--- src/rtl/io_write_arbiter.sv ---
// -----------------------------------------------------------------------------
// io_write_arbiter
// Arbitrates the shared IO write port between the layer loader, the file
// writer and the decompressor. Grants whole bursts, drives the select lines
// of the one-bit write-source mux array, and keeps one persistent address
// counter per source so a pre-empted source resumes where it stopped.
//
// Ports:
//   clk                       system clock, rising edge
//   reset                     asynchronous, active-high reset
//   req_layer/file/decomp     level request, held while the source has data
//   valid_layer/file/decomp   source presents a word this cycle
//   last_layer/file/decomp    qualifies valid; final word of the burst
//   clr_addr                  reload all three address counters to base
//   gnt_layer/file/decomp     one-hot grant (registered)
//   Write_Layer/Write_Files/File_Type  mux selects (registered)
//   mem_we                    write strobe (combinational)
//   mem_addr                  counter of the granted source, layer counter idle
//   burst_cnt                 words accepted in the current grant
// -----------------------------------------------------------------------------
module io_write_arbiter #(
    parameter int                ADDR_W      = 16,
    parameter int                BURST_MAX   = 64,
    parameter logic [ADDR_W-1:0] LAYER_BASE  = 16'h0000,
    parameter logic [ADDR_W-1:0] FILE_BASE   = 16'h4000,
    parameter logic [ADDR_W-1:0] DECOMP_BASE = 16'h8000
) (
    input  logic              clk,
    input  logic              reset,
    input  logic              req_layer,
    input  logic              req_file,
    input  logic              req_decomp,
    input  logic              valid_layer,
    input  logic              valid_file,
    input  logic              valid_decomp,
    input  logic              last_layer,
    input  logic              last_file,
    input  logic              last_decomp,
    input  logic              clr_addr,
    output logic              gnt_layer,
    output logic              gnt_file,
    output logic              gnt_decomp,
    output logic              Write_Layer,
    output logic              Write_Files,
    output logic              File_Type,
    output logic              mem_we,
    output logic [ADDR_W-1:0] mem_addr,
    output logic [15:0]       burst_cnt
);

    typedef enum logic [1:0] {
        IDLE    = 2'd0,
        BUSY    = 2'd1,
        RELEASE = 2'd2
    } state_t;

    state_t            state_r, nextState_s;
    // Source vectors: bit 0 layer, bit 1 file, bit 2 decomp
    logic [2:0]        req_s, valid_s, last_s, avail_s, pick_s;
    logic [2:0]        gnt_r, nextGnt_s;
    logic [2:0]        mask_r, nextMask_s;
    logic [2:0]        relSrc_r, nextRelSrc_s;
    logic              forced_r, nextForced_s;
    logic [15:0]       burstCnt_r, nextBurst_s;
    logic              writeLayer_r, writeFiles_r, fileType_r;
    logic [ADDR_W-1:0] layerAddr_r, fileAddr_r, decompAddr_r;
    logic              reqG_s, validG_s, lastG_s, accept_s, hitMax_s;

    assign req_s   = {req_decomp, req_file, req_layer};
    assign valid_s = {valid_decomp, valid_file, valid_layer};
    assign last_s  = {last_decomp, last_file, last_layer};

    assign reqG_s   = |(req_s & gnt_r);
    assign validG_s = |(valid_s & gnt_r);
    assign lastG_s  = |(last_s & gnt_r);
    assign accept_s = (state_r == BUSY) && validG_s;
    // True when the word being accepted now is the BURST_MAX-th of the grant
    assign hitMax_s = (({1'b0, burstCnt_r} + 17'd1) == 17'(BURST_MAX));
    assign avail_s  = req_s & ~mask_r;

    // Fixed-priority pick over unmasked requests: layer > file > decomp
    always_comb begin
        pick_s = 3'b000;
        if (avail_s[0]) begin
            pick_s = 3'b001;
        end else if (avail_s[1]) begin
            pick_s = 3'b010;
        end else if (avail_s[2]) begin
            pick_s = 3'b100;
        end else begin
            pick_s = 3'b000;
        end
    end

    // Next-state, next-grant, mask and burst counter logic
    always_comb begin
        nextState_s  = state_r;
        nextGnt_s    = gnt_r;
        nextMask_s   = mask_r;
        nextRelSrc_s = relSrc_r;
        nextForced_s = forced_r;
        nextBurst_s  = burstCnt_r;
        case (state_r)
            IDLE: begin
                // The mask only ever influences a single arbitration
                nextMask_s = 3'b000;
                if (|avail_s) begin
                    nextState_s = BUSY;
                    nextGnt_s   = pick_s;
                    nextBurst_s = 16'd0;
                end else begin
                    nextGnt_s   = 3'b000;
                end
            end
            BUSY: begin
                if (accept_s) begin
                    nextBurst_s = burstCnt_r + 16'd1;
                end else begin
                    nextBurst_s = burstCnt_r;
                end
                // last wins over forced release, so last at BURST_MAX is unmasked
                if (accept_s && lastG_s) begin
                    nextState_s  = RELEASE;
                    nextGnt_s    = 3'b000;
                    nextRelSrc_s = gnt_r;
                    nextForced_s = 1'b0;
                end else if (accept_s && hitMax_s) begin
                    nextState_s  = RELEASE;
                    nextGnt_s    = 3'b000;
                    nextRelSrc_s = gnt_r;
                    nextForced_s = 1'b1;
                end else if (!reqG_s) begin
                    nextState_s  = RELEASE;
                    nextGnt_s    = 3'b000;
                    nextRelSrc_s = gnt_r;
                    nextForced_s = 1'b0;
                end else begin
                    nextState_s  = BUSY;
                end
            end
            RELEASE: begin
                nextState_s = IDLE;
                nextGnt_s   = 3'b000;
                // Mask the forced-out source only if someone else is waiting
                if (forced_r && (|(req_s & ~relSrc_r))) begin
                    nextMask_s = relSrc_r;
                end else begin
                    nextMask_s = 3'b000;
                end
            end
            default: begin
                nextState_s = IDLE;
                nextGnt_s   = 3'b000;
                nextMask_s  = 3'b000;
            end
        endcase
    end

    // Control state, grant and select registers
    always_ff @(posedge clk or posedge reset) begin
        if (reset) begin
            state_r      <= IDLE;
            gnt_r        <= 3'b000;
            mask_r       <= 3'b000;
            relSrc_r     <= 3'b000;
            forced_r     <= 1'b0;
            burstCnt_r   <= 16'd0;
            writeLayer_r <= 1'b0;
            writeFiles_r <= 1'b0;
            fileType_r   <= 1'b0;
        end else begin
            state_r      <= nextState_s;
            gnt_r        <= nextGnt_s;
            mask_r       <= nextMask_s;
            relSrc_r     <= nextRelSrc_s;
            forced_r     <= nextForced_s;
            burstCnt_r   <= nextBurst_s;
            writeLayer_r <= nextGnt_s[0];
            writeFiles_r <= nextGnt_s[1] | nextGnt_s[2];
            fileType_r   <= nextGnt_s[1];
        end
    end

    // Per-source address counters; clr_addr takes precedence over increment
    always_ff @(posedge clk or posedge reset) begin
        if (reset) begin
            layerAddr_r  <= LAYER_BASE;
            fileAddr_r   <= FILE_BASE;
            decompAddr_r <= DECOMP_BASE;
        end else if (clr_addr) begin
            layerAddr_r  <= LAYER_BASE;
            fileAddr_r   <= FILE_BASE;
            decompAddr_r <= DECOMP_BASE;
        end else begin
            if (accept_s && gnt_r[0]) layerAddr_r  <= layerAddr_r + ADDR_W'(1);
            else                      layerAddr_r  <= layerAddr_r;
            if (accept_s && gnt_r[1]) fileAddr_r   <= fileAddr_r + ADDR_W'(1);
            else                      fileAddr_r   <= fileAddr_r;
            if (accept_s && gnt_r[2]) decompAddr_r <= decompAddr_r + ADDR_W'(1);
            else                      decompAddr_r <= decompAddr_r;
        end
    end

    // Address mux: granted source's counter, layer counter when nobody holds a grant
    always_comb begin
        if (gnt_r[1]) begin
            mem_addr = fileAddr_r;
        end else if (gnt_r[2]) begin
            mem_addr = decompAddr_r;
        end else begin
            mem_addr = layerAddr_r;
        end
    end

    assign mem_we      = accept_s;
    assign gnt_layer   = gnt_r[0];
    assign gnt_file    = gnt_r[1];
    assign gnt_decomp  = gnt_r[2];
    assign Write_Layer = writeLayer_r;
    assign Write_Files = writeFiles_r;
    assign File_Type   = fileType_r;
    assign burst_cnt   = burstCnt_r;

endmodule

--- config.mk ---
export PLATFORM = asap7
export DESIGN_NAME = io_write_arbiter
export DESIGN_NICKNAME = d
export VERILOG_FILES = /design/src/rtl/io_write_arbiter.sv
export SDC_FILE = /design/constraint.sdc
export NUM_CORES = 1
export LEC_CHECK = 0
export BUFFER_PORTS_ARGS = -buffer_cell BUFx3_ASAP7_75t_R
export CAP_MARGIN = 40
export CORE_MARGIN = 1.5
export CORE_UTILIZATION = 40
export CORNER = BC
export DETAILED_ROUTE_END_ITERATION = 7
export PLACE_DENSITY = 0.62
export SLEW_MARGIN = 20
export SYNTH_ARGS = -nofsm -noshare
export SYNTH_HDL_FRONTEND = slang
export SYNTH_SLANG_ARGS = --single-unit
--- constraint.sdc ---
# times in ps, capacitances in fF
create_clock -name clk -period 240 [get_ports clk]
set_input_delay 24 -clock clk [delete_from_list [all_inputs] [get_ports clk]]
set_output_delay 24 -clock clk [all_outputs]
set_load 3 [all_outputs]
==> summary.txt, run 1 <==
Floorplan
  – Die Y: 15.8 um
  – IO Pins: 51
  – Core Area: about 160 um^2
  – Starting density of the core: roughly two fifths
  – DIE AREA: approximately 250 um^2
  – Die Wd: 15.8 um
  – Rows: 46

Layout
  – Layout cell share with drive strength beyond 1: 36.2%
  – Finished Cell Area: approximately 83 um^2
  – Nets: 658
  – FILL cells: 827
  – Diode count: 0
  – Area grow syn2layout: 26.8%

Setup path
  – Delay of the slowest critical-path stage: 50 ps
  – Crit-path slowest cell: DFFASRHQNx1
  – Critical path type: reg2out
  – Cells along the critical path: BUFx10 -> BUFx4 -> NAND2x1 -> OA211x2 -> AO21x1 -> BUFx3
  – Worst setup EP type: primary output
  – CP Launch Type: flip-flop
  – R2R depth: 7
  – Worst path arrival time: 211 ps
  – Crit path max fanout: 8
  – Required @ worst endpoint: about 220 ps

Logic synthesis
  – Synth warn: 1
  – Flops & latches, synth: between 70 and 80
  – Synth Flop Type: DFFASRHQNx1
  – Synth top cells by count: DFFASRHQNx1, INVx1, NAND2x1, AO21x1, OR3x1
  – Yosys top cell area share: 44.7%
  – Synth async-reset ratio: 100%
  – Largest area contributor in the netlist: DFFASRHQNx1
  – Post-Syn Area per Cell: 0.141 um^2
  – Top post-synthesis cells by area: DFFASRHQNx1, NAND2x1, OAI21x1
  – Post-synth cell types: 33
  – Most common cell in the synthesized netlist: DFFASRHQNx1
  – Sequential fraction of the synthesis area: between 40% and 50%
  – Mapped Area: 65.3 um^2
  – Synth Instances: 462

Power
  – Total chip power: 1270 uW
  – P_leak: 0.0473 uW
  – Max IR drop VDD: 4530 uV
  – Pwr Density: 15400 mW/mm^2

Clock tree
  – Root Buffer: BUFx4
  – Clock Latency Late Sink: just under 50 ps
  – Inserted Clock Buffers: 9
  – CTS HTree Levels: 3
  – Clock slew at reported path FFs: roughly 19 ps
  – CTS max path bufs: 2
  – Clock Sinks: 77
  – CTS tree: done

Timing
  – Worst Skew: 3.65 ps
  – Tcrit/Tclk final: 98.1%
  – Fmax achieved: around 4200 MHz
  – Final Slew Violations: 0
  – Worst rel slew slack: 58.3%
  – Final setup violation count: 0
  – Worst slew pin tran: 133 ps
  – RSZ-0062 raised after global routing: yes
  – Fin crit period: 235 ps
  – Final Hold Violating Endpoints: 0

Route
  – DR iter-0 viols: between 100 and 150
  – M3 wire length: 734 um
  – Wirelength, routed: about 1.4 mm
  – Vias per inst: 6.73
  – Detailed-route DRC error count: 0
  – Via count: 4993
  – Post-DRT Antenna Nets: 0
  – DRT M2 WL: 551 um
  – Total iterations of the first detailed-routing run: 4
  – WL/cell: 1.93 um
  – M4 WL: 114 um

Hold path
  – Cell depth of the worst hold path: 4
  – HP Class: in2reg

Global route
  – Largest net degree at the start of global routing: 37
  – Vias in the first global route: 4600
  – Grt total ovfl: 0
  – Global Route Usage Sum: 7.13%
  – First-pass GRT wire length: ~2.3 mm

Placed design
  – Placer Congestion: 0.566
  – Hpwl dp: 1.07 mm
  – Placed Area: roughly 79 um^2
  – Port buffer count: 50

Job
  – Max cap viols: 0

Run status
  – Status: completed
-- metal layers --
| metal | track usage [%] | vias to the layer above | share of wire, % |
|---|---|---|---|
| M1 | - | 1888 | - |
| M2 | 16.3 | 2826 | 38 |
| M3 | 14.7 | 243 | 51 |
| M4 | 1.79 | 36 | 7.9 |
| M5 | 1.84 | 0 | 2.4 |
| M6 | 0 | 0 | 0 |
| M7 | 0 | - | 0 |
-- where the power goes --
| part | switching [uW] | internal [uW] |
|---|---|---|
| Clock | 166 | 222 |
| Combinational | 293 | 237 |
| Sequential | 24.7 | 331 |
| Total | 484 | 790 |
-- through the flow --
stage,setup TNS (ps),worst slack (ps),std cells,hold slack [ps],util (%)
6_report,0,4.59,742,5.52,52.3
4_1_cts,-3.46,-3.18,738,0.133,51.9
3_5_place_dp,0,1.56,711,38.1,49.8
2_1_floorplan,-23.4,-5.44,538,27.8,-
3_3_place_gp,0,4.41,711,37.7,49.8
5_1_grt,-13.2,-4.11,742,3.28,52.3
-- flip-flops by register name, summed over array words and instances (netlist names) --
register      flops
layerAddr_r      16
decompAddr_r     16
Write_Files       1
gnt_r             3
burst_cnt        16
forced_r          1
relSrc_r          3
mask_r            3
fileAddr_r       16
state_r           2
-- cells by family after synthesis --
| logic type | synth area share, % |
|---|---|
| AOI/OAI and AO/OA | 19.1 |
| xor gates and xnor gates | 5.89 |
| buffers and inverters | 6.52 |
| DFF | 44.7 |
| other | 0.0670 |
| and+or+nand+nor | 23.7 |
-- cell type report --
class | instances | area (um^2) | area share [%]
Tap cell | 92 | 2.68 | 3.24
Clock buffer | 14 | 2.03 | 2.45
Tie cell | 77 | 3.37 | 4.07
Inverter | 62 | 2.76 | 3.33
Multi-Input combinational cell | 301 | 31.8 | 38.4
Sequential cell | 77 | 29.2 | 35.3
Clock inverter | 1 | 0.0875 | 0.106
Timing Repair Buffer | 118 | 10.9 | 13.1
-- worst max-delay path: cells and delay by family (launching register included) --
family / cells / cell delay [ps]
buffers and inverters: 3 / 60
flip-flops: 1 / 50
AND/OR/NAND/NOR: 1 / 7
AO/OA/AOI/OAI: 2 / 43
-- final timing paths --
| check | start | to | slack, ps |
|---|---|---|---|
| max in group asynchronous | reset | fileAddr_r[13] | 154 |
| setup reg to reg | burst_cnt[4] | relSrc_r[0] | 6 |
| setup / recovery | gnt_r[2] | mem_addr[9] | 5 |
| min in group asynchronous | reset | burst_cnt[10] | 11 |
| hold / removal | req_file | gnt_r[1] | 6 |
| hold reg to reg | relSrc_r[1] | mask_r[1] | 41 |
-- cell usage in the layout (no fill, tap or decap), types with 10 or more instances in the layout --
master / Yosys / final
AND2x2: 23 / 23
AND3x1: 24 / 24
AO21x1: 30 / 30
AOI21x1: 10 / 10
BUFx3: 1 / 101
BUFx4: 0 / 10
DFFASRHQNx1: 77 / 77
INVx1: 62 / 59
NAND2x1: 34 / 34
OA211x2: 23 / 23
OAI21x1: 24 / 24
OR2x2: 17 / 17
OR3x1: 25 / 25
OR4x1: 16 / 16
OR5x1: 12 / 12
TIEHIx1: 1 / 77
XNOR2x2: 13 / 13
XOR2x2: 11 / 11
-- repair_timing --
action / CTS / global route
hold buffers: 6 / 1
cloned: 1 / 1
endpoints found under the setup margin: 5 / 26
setup buffers: 5 / 3
hold endpoints to repair: 10 / 1
pin swaps: 1 / 7
gates resized for setup: 2 / 6
(Power assumes the default switching activity.)
==> inputs of run 2 (changes only) <==
Settings changed: ABC_AREA set to 1, PLACE_DENSITY 0.62 to 0.61.
==> run 2 against run 1 <==
Net effect:
- setup slack got worse by 4.1 ps
- first-iteration DRC count increased by 40%
- final cell count rose by 13%
- clock power fell by 20%
- combinational power decreased by 8.3%
- count of clock-buffer cells in the layout is 1 lower
- maximum frequency fell by 1.7%
- non-clock buffer count is 14 lower
==> summary.txt, run 2 <==
Run status
  – Status: completed

Layout
  – Nets: 747
  – Diode count: 0
  – Final Util: 50.0%
  – Sequential standard cell area: 29.2 um^2
  – Multi-input logic area: roughly 39 um^2
  – Area grow syn2layout: 21.2%
  – Commonest cells after routing, fill and taps aside: INVx1, BUFx3, DFFASRHQNx1, TIEHIx1, NAND2x1
  – Most common cell after layout, fill and taps aside: INVx1
  – Layout cell share with drive strength beyond 1: 25.4%
  – FILL cells: 949

Global route
  – Grt total ovfl: 0
  – First-pass GRT wire length: 2.61 mm
  – Global Route Usage Sum: 7.22%
  – Vias in the first global route: 5157
  – Largest net degree at the start of global routing: 32

Clock tree
  – Inserted Clock Buffers: 9
  – CTS HTree Levels: 3
  – CTS max path bufs: 2
  – Clock slew at reported path FFs: 18 ps
  – Clock Latency Late Sink: about 48 ps
  – Clock Sinks: 77
  – CTS tree: done
  – Root Buffer: BUFx4

Logic synthesis
  – Post-Syn Area per Cell: around 0.13 um^2
  – Post-synth cell types: 33
  – Most common cell in the synthesized netlist: INVx1
  – Synth Flop Type: DFFASRHQNx1
  – Synth top cells by count: INVx1, DFFASRHQNx1, NAND2x1, AND3x1, NOR2x1
  – Yosys top cell area share: about two fifths
  – Sequential fraction of the synthesis area: roughly 40%
  – Largest area contributor in the netlist: DFFASRHQNx1
  – Synth warn: 1
  – Synth Instances: 563
  – Synth async-reset ratio: 100%
  – Top post-synthesis cells by area: DFFASRHQNx1, NAND2x1, INVx1
  – Flops & latches, synth: 77
  – Mapped Area: 74.0 um^2

Timing
  – Worst rel slew slack: 64.9%
  – Final setup violation count: 0
  – Fin crit period: 240 ps
  – Worst Skew: 3.30 ps
  – Final Hold Violating Endpoints: 0
  – Final Slew Violations: 0
  – Setup TNS: 0 ps
  – Fmax achieved: around 4200 MHz
  – RSZ-0062 raised after global routing: yes
  – Worst slew pin tran: 112 ps
  – Tcrit/Tclk final: 99.8%

Hold path
  – Cell depth of the worst hold path: 4
  – HP Class: in2reg
  – HP Start: req_file
  – Worst Hold End: gnt_r[1]

Setup path
  – Crit-path slowest cell: DFFASRHQNx1
  – RR Endpoint: Write_Files
  – Worst setup EP type: flip-flop
  – R2R Setup Slk: roughly 0.48 ps
  – CP Launch Type: flip-flop
  – Critical path type: reg2reg
  – Worst path arrival time: 273 ps
  – Delay of the slowest critical-path stage: approximately 50 ps
  – R2R depth: 11
  – Reg-to-reg critical path startpoint: burst_cnt[2]
  – Required @ worst endpoint: 274 ps
  – Cells along the critical path: NOR2x2 -> NAND3x1 -> NOR2x1 -> NAND2x1 -> XOR2x2 -> INVx3 -> NOR2x2 -> AOI21x1 -> BUFx6f -> AOI21x1 -> NAND2x1
  – Crit path max fanout: 7

Route
  – Total iterations of the first detailed-routing run: 4
  – Wirelength, routed: 1.63 mm
  – DR iter-0 viols: 143
  – Post-DRT Antenna Nets: 0
  – Via count: 5595
  – Detailed-route DRC error count: 0
  – Vias per inst: 6.68
  – WL/cell: 1.94 um

Floorplan
  – Die Y: 16.6 um
  – Starting density of the core: between 40% and 50%
  – DIE AREA: 276 um^2
  – Die Wd: roughly 17 um
  – Rows: 49
  – Core Area: about 180 um^2
  – IO Pins: 51

Placed design
  – Placer Congestion: between 0.5 and 0.6
  – Hpwl dp: 1.28 mm
  – Port buffer count: 50

Power
  – Total chip power: 1140 uW
  – Max IR drop VDD: around 4600 uV
  – Pwr Density: 12700 mW/mm^2
  – P_leak: 0.0484 uW

Job
  – Max cap viols: 0
==> run 2: changes by cell type after synthesis, sizes merged, moves of 11 or more <==
| cell | delta |
|---|---|
| AO22 | +26 |
| AND2 | -12 |
| AND3 | +21 |
| OR5 | -11 |
| INV | +43 |
| NAND3 | +17 |
| OR3 | -27 |
| OA211 | -19 |
| NAND2 | +26 |
| NOR2 | +44 |
| OR2 | -17 |
| OA21 | +19 |
| OR4 | -11 |
| XNOR2 | -13 |
==> run 2: worst max-delay path: cells and delay by family (launching register included) <==
kind                      cells  cell delay, ps
DFF                           1              50
xor gates and xnor gates      1              27
buffers and inverters         2              26
AOI/OAI and AO/OA             2              20
and+or+nand+nor               6              98
==> run 2: how the worst max path moves through the flow <==
| stage | endpoint | slack, ps | depth (start not counted) | start |
|---|---|---|---|---|
| 4_1_cts | Write_Files | 0.2 | 13 | burst_cnt[3] |
| 3_5_place_dp | Write_Files | -0.8 | 12 | burst_cnt[0] |
| 5_1_grt | Write_Files | -10 | 12 | burst_cnt[0] |
| 3_3_place_gp | Write_Files | 3 | 12 | burst_cnt[0] |
| 6_report | Write_Files | 0.5 | 11 | burst_cnt[2] |
| 2_1_floorplan | forced_r | -17 | 11 | burst_cnt[1] |
==> run 2: kinds of logic after synthesis <==
logic type | count (synthesis) | synth area share, %
other | 1 | 0.0591
buffers and inverters | 124 | 8.38
XOR/XNOR | 12 | 2.62
flip-flops | 77 | 39.5
AND/OR/NAND/NOR | 202 | 26.9
AO/OA/AOI/OAI | 147 | 22.6
==> run 2: layout make-up <==
cell class / instances / area share [%]
timing repair buffer: 104 / 10.5
clock buffer: 13 / 1.53
tie: 77 / 3.75
sequential: 77 / 32.5
clock inverter: 3 / 0.260
tap: 98 / 3.19
multi-input combinational: 361 / 43.0
inverter: 105 / 5.28
==> run 2: metal layers <==
| layer | GRT usage [%] | vias up | wire length, um | part of all wire, % |
|---|---|---|---|---|
| M3 | 14.3 | 301 | 791 | 49 |
| M5 | 1.97 | 0 | 36 | 2.2 |
| M2 | 17.2 | 3132 | 670 | 41 |
| M4 | 1.67 | 41 | 130 | 8.0 |
| M1 | - | 2121 | - | - |
| M6 | 0 | 0 | 0 | 0 |
| M7 | 0 | - | 0 | 0 |
==> run 2: report_power, final <==
group	internal [uW]	total, uW	switching (uW)
combinational	187	486	299
clock	140	311	171
sequential	320	342	22.8
==> run 2: per-stage QoR <==
step	instance area, um^2	hold slack, ps	cells	setup WS (ps)
CTS	89.1	0.297	832	0.246
global route	89.7	0.0281	838	-9.51
global placement	86.8	42.1	808	2.83
detailed placement	86.8	42.6	808	-0.827
floorplan	77.3	35.7	639	-17.5
finish	89.7	2.30	838	0.483
==> run 2: repair_timing <==
action | CTS | global route
setup buffers | 4 | 6
hold buffers | 4 | 0
pin swaps | 0 | 8
setup endpoints to repair | 19 | 17
resized for setup | 4 | 2
endpoints found under the hold margin | 29 | 0
